==> src/rtl/fetch_pkg.sv <==
// ---------------------------------------------------------------------------
// fetch_pkg
//   Shared definitions for the instruction-fetch front end: default address
//   and instruction widths, the default reset PC, the PC increment between
//   sequential fetches and the {pc, inst} entry layout handed to the decoder.
//   No ports; imported by fetch_unit and fetch_fifo.
// ---------------------------------------------------------------------------
package fetch_pkg;

    // Default widths used when the top level is not overridden
    localparam int XLEN_DEF     = 32;
    localparam int ILEN_DEF     = 32;
    localparam int FQ_DEPTH_DEF = 2;

    // First fetch address after reset
    localparam logic [31:0] RESET_PC_DEF = 32'h8000_0000;

    // Sequential fetches advance by one 32-bit instruction
    localparam int PC_STEP = 4;

    // One decoded-side queue entry at the default widths; the queue stores
    // exactly this layout with pc in the upper bits and inst in the lower bits
    typedef struct packed {
        logic [XLEN_DEF-1:0] pc;
        logic [ILEN_DEF-1:0] inst;
    } fetch_entry_t;

endpackage

==> src/rtl/fetch_fifo.sv <==
// ---------------------------------------------------------------------------
// fetch_fifo
//   Small synchronous FIFO with a single-cycle flush. Used twice by the fetch
//   unit: once to remember the PC of every request still waiting for its
//   response, and once as the instruction queue feeding the decoder.
//   Push while full is accepted only when a pop happens in the same cycle;
//   pop while empty is ignored. Flush wins over push and pop.
//
// Parameters
//   DEPTH    number of entries (power of 2, >= 1)
//   WIDTH    entry width in bits
//
// Ports
//   clk      in   1                       clock
//   rst_n    in   1                       asynchronous reset, active low
//   flush_i  in   1                       discard every entry this cycle
//   push_i   in   1                       write wdata_i at the tail
//   wdata_i  in   WIDTH                   data to write
//   pop_i    in   1                       remove the head entry
//   rdata_o  out  WIDTH                   head entry (combinational)
//   count_o  out  $clog2(DEPTH+1)         number of valid entries
// ---------------------------------------------------------------------------
module fetch_fifo
    import fetch_pkg::*;
#(
    parameter int DEPTH = FQ_DEPTH_DEF,
    parameter int WIDTH = XLEN_DEF
) (
    input  logic                         clk,
    input  logic                         rst_n,
    input  logic                         flush_i,
    input  logic                         push_i,
    input  logic [WIDTH-1:0]             wdata_i,
    input  logic                         pop_i,
    output logic [WIDTH-1:0]             rdata_o,
    output logic [$clog2(DEPTH+1)-1:0]   count_o
);

    localparam int AW = (DEPTH > 1) ? $clog2(DEPTH) : 1;
    localparam int CW = $clog2(DEPTH + 1);

    logic [WIDTH-1:0] mem_q [DEPTH];
    logic [AW-1:0]    rdPtr_q;
    logic [AW-1:0]    wrPtr_q;
    logic [CW-1:0]    count_q;

    logic isEmpty;
    logic isFull;
    logic doPop;
    logic doPush;

    // Pointers wrap explicitly at DEPTH-1 so a single-entry FIFO stays at 0
    function automatic logic [AW-1:0] ptrInc(input logic [AW-1:0] p);
        return (p == AW'(DEPTH - 1)) ? '0 : p + AW'(1);
    endfunction

    // A push into a full FIFO is only taken when the head leaves in the same
    // cycle, which keeps the occupancy unchanged
    always_comb begin
        isEmpty = (count_q == '0);
        isFull  = (count_q == CW'(DEPTH));
        doPop   = pop_i & ~isEmpty;
        doPush  = push_i & (~isFull | doPop);
    end

    // Storage has no reset: an entry is only ever read after being written
    always_ff @(posedge clk) begin
        if (doPush && !flush_i) begin
            mem_q[wrPtr_q] <= wdata_i;
        end
    end

    // Pointer and occupancy bookkeeping; flush simply empties the FIFO
    always_ff @(posedge clk or negedge rst_n) begin
        if (!rst_n) begin
            rdPtr_q <= '0;
            wrPtr_q <= '0;
            count_q <= '0;
        end else if (flush_i) begin
            rdPtr_q <= '0;
            wrPtr_q <= '0;
            count_q <= '0;
        end else begin
            if (doPush) begin
                wrPtr_q <= ptrInc(wrPtr_q);
            end
            if (doPop) begin
                rdPtr_q <= ptrInc(rdPtr_q);
            end
            if (doPush && !doPop) begin
                count_q <= count_q + CW'(1);
            end else if (doPop && !doPush) begin
                count_q <= count_q - CW'(1);
            end
        end
    end

    assign rdata_o = mem_q[rdPtr_q];
    assign count_o = count_q;

endmodule

==> src/rtl/fetch_unit.sv <==
// ---------------------------------------------------------------------------
// fetch_unit
//   Instruction-fetch front end. Holds the fetch PC, issues in-order
//   valid/ready requests to instruction memory, keeps several fetches in
//   flight, buffers responses in a small queue and hands {pc, inst} to the
//   decoder. A redirect (jump/trap) flushes everything and restarts fetch at
//   the new PC; responses still in flight for the old path are counted and
//   discarded when they arrive.
//
// Optional feature
//   IFU_PERF_CNT_EN  when defined, adds perf_fetch_cnt/perf_drop_cnt ports and
//                    the 32-bit wrapping counters behind them.
//
// Parameters
//   XLEN      address/PC width
//   ILEN      instruction width
//   RESET_PC  first fetch address after reset
//   FQ_DEPTH  in-flight + buffered fetch limit (power of 2, >= 1)
//
// Ports
//   clk             in   1     clock
//   rst_n           in   1     asynchronous reset, active low
//   req_valid       out  1     fetch request valid
//   req_ready       in   1     memory accepts request
//   req_addr        out  XLEN  fetch address
//   rsp_valid       in   1     response valid, in order, no back-pressure
//   rsp_data        in   ILEN  fetched instruction
//   inst_valid      out  1     queue head valid to decoder
//   inst_ready      in   1     decoder consumes head
//   inst            out  ILEN  head instruction
//   inst_pc         out  XLEN  head PC
//   redirect_valid  in   1     flush and restart fetch
//   redirect_pc     in   XLEN  new fetch PC
//   perf_fetch_cnt  out  32    responses enqueued     (IFU_PERF_CNT_EN only)
//   perf_drop_cnt   out  32    responses discarded    (IFU_PERF_CNT_EN only)
// ---------------------------------------------------------------------------
module fetch_unit
    import fetch_pkg::*;
#(
    parameter int              XLEN     = XLEN_DEF,
    parameter int              ILEN     = ILEN_DEF,
    parameter logic [XLEN-1:0] RESET_PC = XLEN'(RESET_PC_DEF),
    parameter int              FQ_DEPTH = FQ_DEPTH_DEF
) (
    input  logic            clk,
    input  logic            rst_n,
    output logic            req_valid,
    input  logic            req_ready,
    output logic [XLEN-1:0] req_addr,
    input  logic            rsp_valid,
    input  logic [ILEN-1:0] rsp_data,
    output logic            inst_valid,
    input  logic            inst_ready,
    output logic [ILEN-1:0] inst,
    output logic [XLEN-1:0] inst_pc,
    input  logic            redirect_valid,
    input  logic [XLEN-1:0] redirect_pc
`ifdef IFU_PERF_CNT_EN
    ,
    output logic [31:0]     perf_fetch_cnt,
    output logic [31:0]     perf_drop_cnt
`endif
);

    localparam int CW = $clog2(FQ_DEPTH + 1);
    localparam int SW = CW + 2;
    localparam int EW = XLEN + ILEN;

    logic [XLEN-1:0] fetchPc_q;
    logic [XLEN-1:0] fetchPc_d;
    logic [CW-1:0]   drop_q;
    logic [CW-1:0]   drop_d;

    logic [CW-1:0]   pcCount;
    logic [XLEN-1:0] pcHead;
    logic [CW-1:0]   qCount;
    logic [EW-1:0]   qHead;

    logic [SW-1:0]   creditUsed;
    logic            reqFire;
    logic            rspAccept;
    logic            rspDiscard;
    logic            instFire;

    // Every slot is accounted for once: requests waiting for a response (the
    // PC FIFO occupancy), entries buffered for the decoder, and old-path
    // responses still to be thrown away. A new request is only issued while
    // that total leaves room, so the queue can never overflow. Holding
    // req_valid low during reset keeps memory idle before the first fetch.
    always_comb begin
        creditUsed = SW'(pcCount) + SW'(qCount) + SW'(drop_q);
        req_valid  = rst_n & ~redirect_valid & (creditUsed < SW'(FQ_DEPTH));
        req_addr   = fetchPc_q;
        reqFire    = req_valid & req_ready;
    end

    // Responses arrive in order, so while old-path responses are pending the
    // next one must be one of them. A redirect discards whatever arrives in
    // the same cycle, and also cancels a decoder handshake in that cycle.
    always_comb begin
        rspDiscard = rsp_valid & (redirect_valid | (drop_q != '0));
        rspAccept  = rsp_valid & ~redirect_valid & (drop_q == '0);
        inst_valid = (qCount != '0);
        instFire   = inst_valid & inst_ready & ~redirect_valid;
        inst_pc    = qHead[EW-1:ILEN];
        inst       = qHead[ILEN-1:0];
    end

    // On redirect all in-flight requests become drops; the response in this
    // same cycle (if any) retires one of them, whether it came from the old
    // drop backlog or from the outstanding set
    always_comb begin
        fetchPc_d = fetchPc_q;
        drop_d    = drop_q;
        if (redirect_valid) begin
            fetchPc_d = redirect_pc;
            drop_d    = drop_q + pcCount - CW'(rsp_valid);
        end else begin
            if (reqFire) begin
                fetchPc_d = fetchPc_q + XLEN'(PC_STEP);
            end
            if (rspDiscard) begin
                drop_d = drop_q - CW'(1);
            end
        end
    end

    // Fetch PC and drop backlog registers
    always_ff @(posedge clk or negedge rst_n) begin
        if (!rst_n) begin
            fetchPc_q <= RESET_PC;
            drop_q    <= '0;
        end else begin
            fetchPc_q <= fetchPc_d;
            drop_q    <= drop_d;
        end
    end

    // PC of each request in flight, written when memory accepts the request
    // and read back when its response is enqueued; its occupancy is the
    // outstanding-request count, and a flush moves those requests to drop
    fetch_fifo #(
        .DEPTH (FQ_DEPTH),
        .WIDTH (XLEN)
    ) u_pc_fifo (
        .clk     (clk),
        .rst_n   (rst_n),
        .flush_i (redirect_valid),
        .push_i  (reqFire),
        .wdata_i (fetchPc_q),
        .pop_i   (rspAccept),
        .rdata_o (pcHead),
        .count_o (pcCount)
    );

    // Instruction queue of {pc, inst} entries presented to the decoder
    fetch_fifo #(
        .DEPTH (FQ_DEPTH),
        .WIDTH (EW)
    ) u_inst_queue (
        .clk     (clk),
        .rst_n   (rst_n),
        .flush_i (redirect_valid),
        .push_i  (rspAccept),
        .wdata_i ({pcHead, rsp_data}),
        .pop_i   (instFire),
        .rdata_o (qHead),
        .count_o (qCount)
    );

`ifdef IFU_PERF_CNT_EN
    logic [31:0] perfFetchCnt_q;
    logic [31:0] perfDropCnt_q;

    // Free-running event counters; they wrap silently at 2^32
    always_ff @(posedge clk or negedge rst_n) begin
        if (!rst_n) begin
            perfFetchCnt_q <= '0;
            perfDropCnt_q  <= '0;
        end else begin
            if (rspAccept) begin
                perfFetchCnt_q <= perfFetchCnt_q + 32'd1;
            end
            if (rspDiscard) begin
                perfDropCnt_q <= perfDropCnt_q + 32'd1;
            end
        end
    end

    assign perf_fetch_cnt = perfFetchCnt_q;
    assign perf_drop_cnt  = perfDropCnt_q;
`else
    // Performance counters not built
`endif

endmodule

==> config.mk <==
export PLATFORM = ihp-sg13g2
export DESIGN_NAME = fetch_unit
export DESIGN_NICKNAME = d
export VERILOG_FILES = /design/src/rtl/fetch_pkg.sv /design/src/rtl/fetch_fifo.sv /design/src/rtl/fetch_unit.sv
export SDC_FILE = /design/constraint.sdc
export NUM_CORES = 1
export LEC_CHECK = 0
export BUFFER_PORTS_ARGS = -buffer_cell sg13g2_buf_2
export CAP_MARGIN = 20
export CORE_MARGIN = 18
export CORE_UTILIZATION = 40
export DETAILED_ROUTE_END_ITERATION = 10
export PLACE_DENSITY = 0.71
export REMOVE_ABC_BUFFERS = 1
export SYNTH_ARGS = -nofsm -noshare
export SYNTH_HDL_FRONTEND = slang
export SYNTH_SLANG_ARGS = --single-unit
==> constraint.sdc <==
create_clock -name clk -period 3 [get_ports clk]
set_input_delay 0.3 -clock clk [delete_from_list [all_inputs] [get_ports clk]]
set_output_delay 0.3 -clock clk [all_outputs]
set_load 0.01 [all_outputs]
# Word-level counts from Yosys, hierarchy flattened
# Memories as Yosys holds them, arrays and structs flattened.
# Cells that the tools add are included.
# word_totals
mem_bits_rw	192
n_memories	2
output_inout_bits	98
inputBits	70
word_cells	97
reg_bits	42
# classes
mux	26
bitwise_logic	20
eq_ne	2
n_addsub	14
reduce_logical	24
magnitude_cmp	1
# memory_table
name	depth	width	read_ports	rd_ports_with_merged_regs	write_ports	line_no	source
u_inst_queue.mem_q	2	64	1	0	1	fetch_fifo.sv:42	logic [WIDTH-1:0] mem_q [DEPTH];
u_pc_fifo.mem_q	2	32	1	0	1	fetch_fifo.sv:42	
# op_table
op	count
2-to-1 mux 32 bit	2
adder 32 x 3 -> 32 bit (second input constant)	1
2-to-1 mux 1 bit	16
2-to-1 mux 2 bit	8
nonzero test 2 bit	8
bitwise AND 1 bit	12
logical AND 1 bit	6
zero test 2 bit	3
nonzero test 3 bit	2
subtractor 2 x 1 -> 2 bit (second input constant)	3
zero test 1 bit	5
inverter 1 bit	5
adder 1 bit (second input constant)	4
adder 2 x 1 -> 2 bit (second input constant)	2
adder 3 x 2 -> 4 bit	1
== test 2 bit (second input constant)	2
< comparator 4 x 2 -> 1 bit (second input constant)	1
adder 2 x 2 -> 3 bit	1
bitwise OR 1 bit	3
adder 2 bit	1
subtractor 2 x 1 -> 2 bit	1

# Depth between registers and ports, before layout
# logic_depth
depth_word	11
depth_mapped	10
mapped_depth_nobuf	6

# Hierarchy
# From an unflattened synthesis, not the netlist that was laid out.
# unflattened
cells_unflattened	828
area_unflattened_um2	20104.9
# modules_own_cells
mod	area_per_inst_um2	seq_area_each_um2	instances	cells_each
fetch_fifo (u_inst_queue)	10708.6	6466.5	1	370
fetch_fifo (u_pc_fifo)	5474.0	3331.2	1	196
fetch_unit	3922.3	1665.6	1	262

# Worst setup path before layout
# OpenSTA, ideal clock, no wires.
# synth_timing
path_type	in2reg
from	input port redirect_valid
to	memory u_pc_fifo.mem_q[0][10] (netlist bit)
t_arrival_ns	1.305
stages	10
t_required_ns	2.882
path_slack_ns	1.578
path_buffers	5
setup_time_ns	0.118
cell_sequence	buf_2 > nor4_1 > nand4_1 > buf_4 > nor2_1 > buf_4 > nand2b_1 > buf_2 > buf_4 > mux2_1
# synth_via
elab_chain_cells	9
elab_cells_between_ends	13
cone_classes	mux (2); bitwise (9); reduce/logical (2)
# synth_lines
element	line_no	source
start, declared	fetch_unit.sv:56	input logic redirect_valid,
inverter 1 bit	fetch_unit.sv:92, fetch_unit.sv:102	
bitwise AND 1 bit (2 in a row)	fetch_unit.sv:102	rspAccept = rsp_valid & ~redirect_valid & (drop_q == '0);
bitwise AND 1 bit	fetch_fifo.sv:62	doPop = pop_i & ~isEmpty;
bitwise OR 1 bit	fetch_fifo.sv:63	doPush = push_i & (~isFull | doPop);
bitwise AND 1 bit	fetch_fifo.sv:63	
logical AND 1 bit *	fetch_fifo.sv:68	if (doPush && !flush_i) begin
2-to-1 mux 1 bit *	fetch_fifo.sv:68	
2-to-1 mux 1 bit (implied by the code) *	fetch_fifo.sv:69	mem_q[wrPtr_q] <= wdata_i;
end, declared	fetch_fifo.sv:42	
# Mark *: on every way between the ends. The rest lies on a longest branch, timed or not.

# Worst setup path in the final report
# layout_timing
from	register drop_q[0]
to	memory u_inst_queue.mem_q[0][20] (netlist bit)
# layout_via
elab_chain_cells	6
# layout_lines
element	line_no	source
start, declared	fetch_unit.sv:71	logic [CW-1:0] drop_q;
start signal, assigned	fetch_unit.sv:135	drop_q <= drop_d;
zero test 2 bit	fetch_unit.sv:102	
bitwise AND 1 bit	fetch_unit.sv:102	
bitwise AND 1 bit	fetch_fifo.sv:63	
logical AND 1 bit	fetch_fifo.sv:68	
2-to-1 mux 1 bit	fetch_fifo.sv:68	
2-to-1 mux 1 bit (implied by the code)	fetch_fifo.sv:69	
end, declared	fetch_fifo.sv:42	
# No other way between the ends.

==> run metrics <==
HP Start=redirect_pc[9]; area leader, netlist=dfrbpq_1; Yosys top cell area share=0.576; gr usage total=0.0729; post-DP HPWL=29,300 um; Reg-to-Reg Start=drop_q[0]$_DFFE_PN0P_; Max Fclk=0.461 GHz; clock-pin slew on the worst setup and hold paths=around 0.030 ns; H-tree levels=3; CP endpoint kind=flop; placed cells=1,219; Initial Util=0.408; Skew-Pair Late Insertion Delay=0.29 ns; pins over their fanout limit=0; initial antenna violation count=0; worst-margin pin slew=0.854 ns; critical path launch point=drop_q[0]$_DFFE_PN0P_; Crit path top cell by count=buf_2; Tcrit/Tclk final=0.723; Setup Crit Path Kind=reg -> reg; clk buf depth=3; RSZ-0062 raised after global routing=no; Ports=168; Crit Path Max Fanout=8; Tapcells=0; Hold Vio Cnt, Final=0; slew margin rel.=0.660; Detail Route Antenna Nets=0; GRT Residual Overflow=0; register area share after synthesis=0.576; Via-to-Cell Ratio=5.58; Max VDD drop=0.00708 V; Metal2 usage=0.173; Metal4 WL=547 um; number of buffers created by CTS=39; R2R cell count=7; Core ar.=48,800 um^2; Fillers=2,695; wire length on Metal2=19,700 um; floorplan die width=roughly 260 um; Metal3 Use GR=0.123; die height=259 um; status=complete, no violations; register bit count reported by yosys=around 230; synthesized area=between 15,000 and 20,000 um^2; HP Class=in -> reg; Post-synth top cells=285 x mux2_1, 234 x dfrbpq_1, 40 x nand2_1; # rows=a little under 60; Net count, final=between 1,000 and 1,500; drc violations=0; routed vias=roughly 7,000; Routed Wire Length=37,600 um; CTS tree=done; most frequent cell after synthesis=mux2_1; Placer Congestion=0.526; min Tclk post-route=between 2 and 2.5 ns; Metal3 routed WL=about 17,000 um; Syn-to-layout area delta=22.4%; # hold bufs at CTS=0; Ys Warns=1; Avg Cell Area, Syn=23.2 um^2; largest net degree at the start of global routing=9; clock skew=approximately 0.012 ns; WP data required=3.17 ns; Metal4 usage in global routing=0; Max-Cap Viols=0; ratio of cells with drive above 1 in the final layout=0.177; first-pass GRT wire length=about 56,000 um; post-CTS sizing=0; WHS=around 0.18 ns; Main synth FF type=dfrbpq_1; crit path launch type=flop; setup bufs post-CTS=0; CP max stage cell=nor3_1; reg2reg end=u_inst_queue.mem_q[0][20]$_DFFE_PP_; cell area power density=459 nW/um^2; Port Buffers=167; # setup viols final=0; Iteration-0 DRC Markers=212; Final Max Tran Viols=0; GRT busiest layer=Metal2; DR WL/cell=between 20 and 30 um; critical path arrival=2.34 ns; hold-critical path endpoint=req_addr[9]$_DFFE_PN0P_; # diodes=0; Area contributors post-synth=dfrbpq_1 58%, mux2_1 26%, o21ai_1 1.7%; Root Driver=buf_8; P_leak=1690 nW; hold depth=3; Total Die Area=67,100 um^2; crit-path max cell delay=0.68 ns; vias in the first global route=7,850; clock sink total=234; DRT Pass-1 Iters=4; crit path cell chain=nand2b_1 > nor2_2 > o21ai_1 > nor3_1 > buf_2 > buf_2 > mux2_1; non-filler cells in the finished layout=roughly 1,300; Post-Syn Instances=858; unique cell type count in the Yosys netlist=35; r2r setup slk=0.83 ns
==> power breakdown <==
part / switching [mW] / internal [mW] / total [mW]
registers: 0.424 / 5.83 / 6.25
logic: 0.872 / 1.33 / 2.20
clock network: 0.918 / 1.81 / 2.73
==> worst max-delay path, delay by kind of cell, from the launching register on <==
family / cells / cell delay (ns)
and+or+nand+nor: 3 / 1.04
buffers and inverters: 2 / 0.51
DFF: 1 / 0.20
muxes: 1 / 0.19
AOI/OAI and AO/OA: 1 / 0.12
==> layer usage <==
| layer | share of wire | vias up |
|---|---|---|
| Metal1 | - | 3855 |
| Metal2 | 0.52 | 3110 |
| Metal3 | 0.46 | 64 |
| Metal4 | 0.015 | 4 |
| Metal5 | 0.00027 | - |
==> layout by cell type, fill, tap and decap left out, drive strengths merged, types with 6 or more instances in the layout <==
master  count
o21ai      38
nor2       14
a22oi      13
nor2b       9
nand3      27
nand4      20
nand2      41
nor3        8
inv        13
or3         8
nand2b      8
and2        6
xor2       11
a21o        6
buf       287
and3        6
tiehi     192
a21oi      13
mux2      285
dfrbpq    234
==> flip-flops by register name (all words and copies together), names as in the netlist <==
| name | cells |
|---|---|
| u_pc_fifo.wrPtr_q | 1 |
| drop_q | 2 |
| u_inst_queue.count_o | 2 |
| req_addr | 32 |
| u_inst_queue.rdPtr_q | 1 |
| u_pc_fifo.count_o | 2 |
| u_inst_queue.mem_q | 128 |
| u_inst_queue.wrPtr_q | 1 |
| u_pc_fifo.mem_q | 64 |
| u_pc_fifo.rdPtr_q | 1 |
==> cell families (layout without fill, tap and decap cells) <==
| group | after synthesis | after routing | share of synthesized area |
|---|---|---|---|
| compound gates | 72 | 72 | 0.0356 |
| xor+xnor | 16 | 16 | 0.0117 |
| buf+inv | 88 | 300 | 0.0407 |
| flops | 234 | 234 | 0.576 |
| mux | 285 | 285 | 0.260 |
| other cells | 1 | 192 | 0.000364 |
| simple gates | 162 | 162 | 0.0763 |
==> layout make-up <==
type	count	area [um^2]	share of cell area
Sequential cell	234	11500	0.470
Multi-Input combinational cell	535	7630	0.313
Tie cell	192	1390	0.0572
Inverter	13	76.2	0.00313
Timing Repair Buffer	245	2100	0.0863
Clock buffer	42	1710	0.0701
==> worst max path at each step <==
stage	endpoint	slack (ns)	cells after the start
6_report	u_inst_queue.mem_q[0][20]$_DFFE_PP_	0.83	7
5_1_grt	u_inst_queue.mem_q[0][29]$_DFFE_PP_	0.61	7
3_3_place_gp	u_inst_queue.mem_q[0][23]$_DFFE_PP_	0.71	8
3_5_place_dp	u_inst_queue.mem_q[0][20]$_DFFE_PP_	0.67	8
4_1_cts	u_inst_queue.mem_q[0][20]$_DFFE_PP_	0.79	7
2_1_floorplan	u_inst_queue.mem_q[0][0]$_DFFE_PP_	-1.23	5
==> per-stage QoR <==
| step | TNS, ns | total power, mW | cell area (um^2) | setup slack, ns | utilization |
|---|---|---|---|---|---|
| floorplan | -157.71 | 7.79 | 20600 | -1.23 | - |
| global placement | 0 | 8.46 | 22700 | 0.707 | 0.464 |
| detailed placement | 0 | 8.53 | 22700 | 0.669 | 0.464 |
| global route | 0 | 11.7 | 24400 | 0.608 | 0.499 |
| finish | 0 | 11.2 | 24400 | 0.830 | 0.499 |
| CTS | 0 | 11.3 | 24400 | 0.795 | 0.499 |
Power figures use the tool's default switching activity.
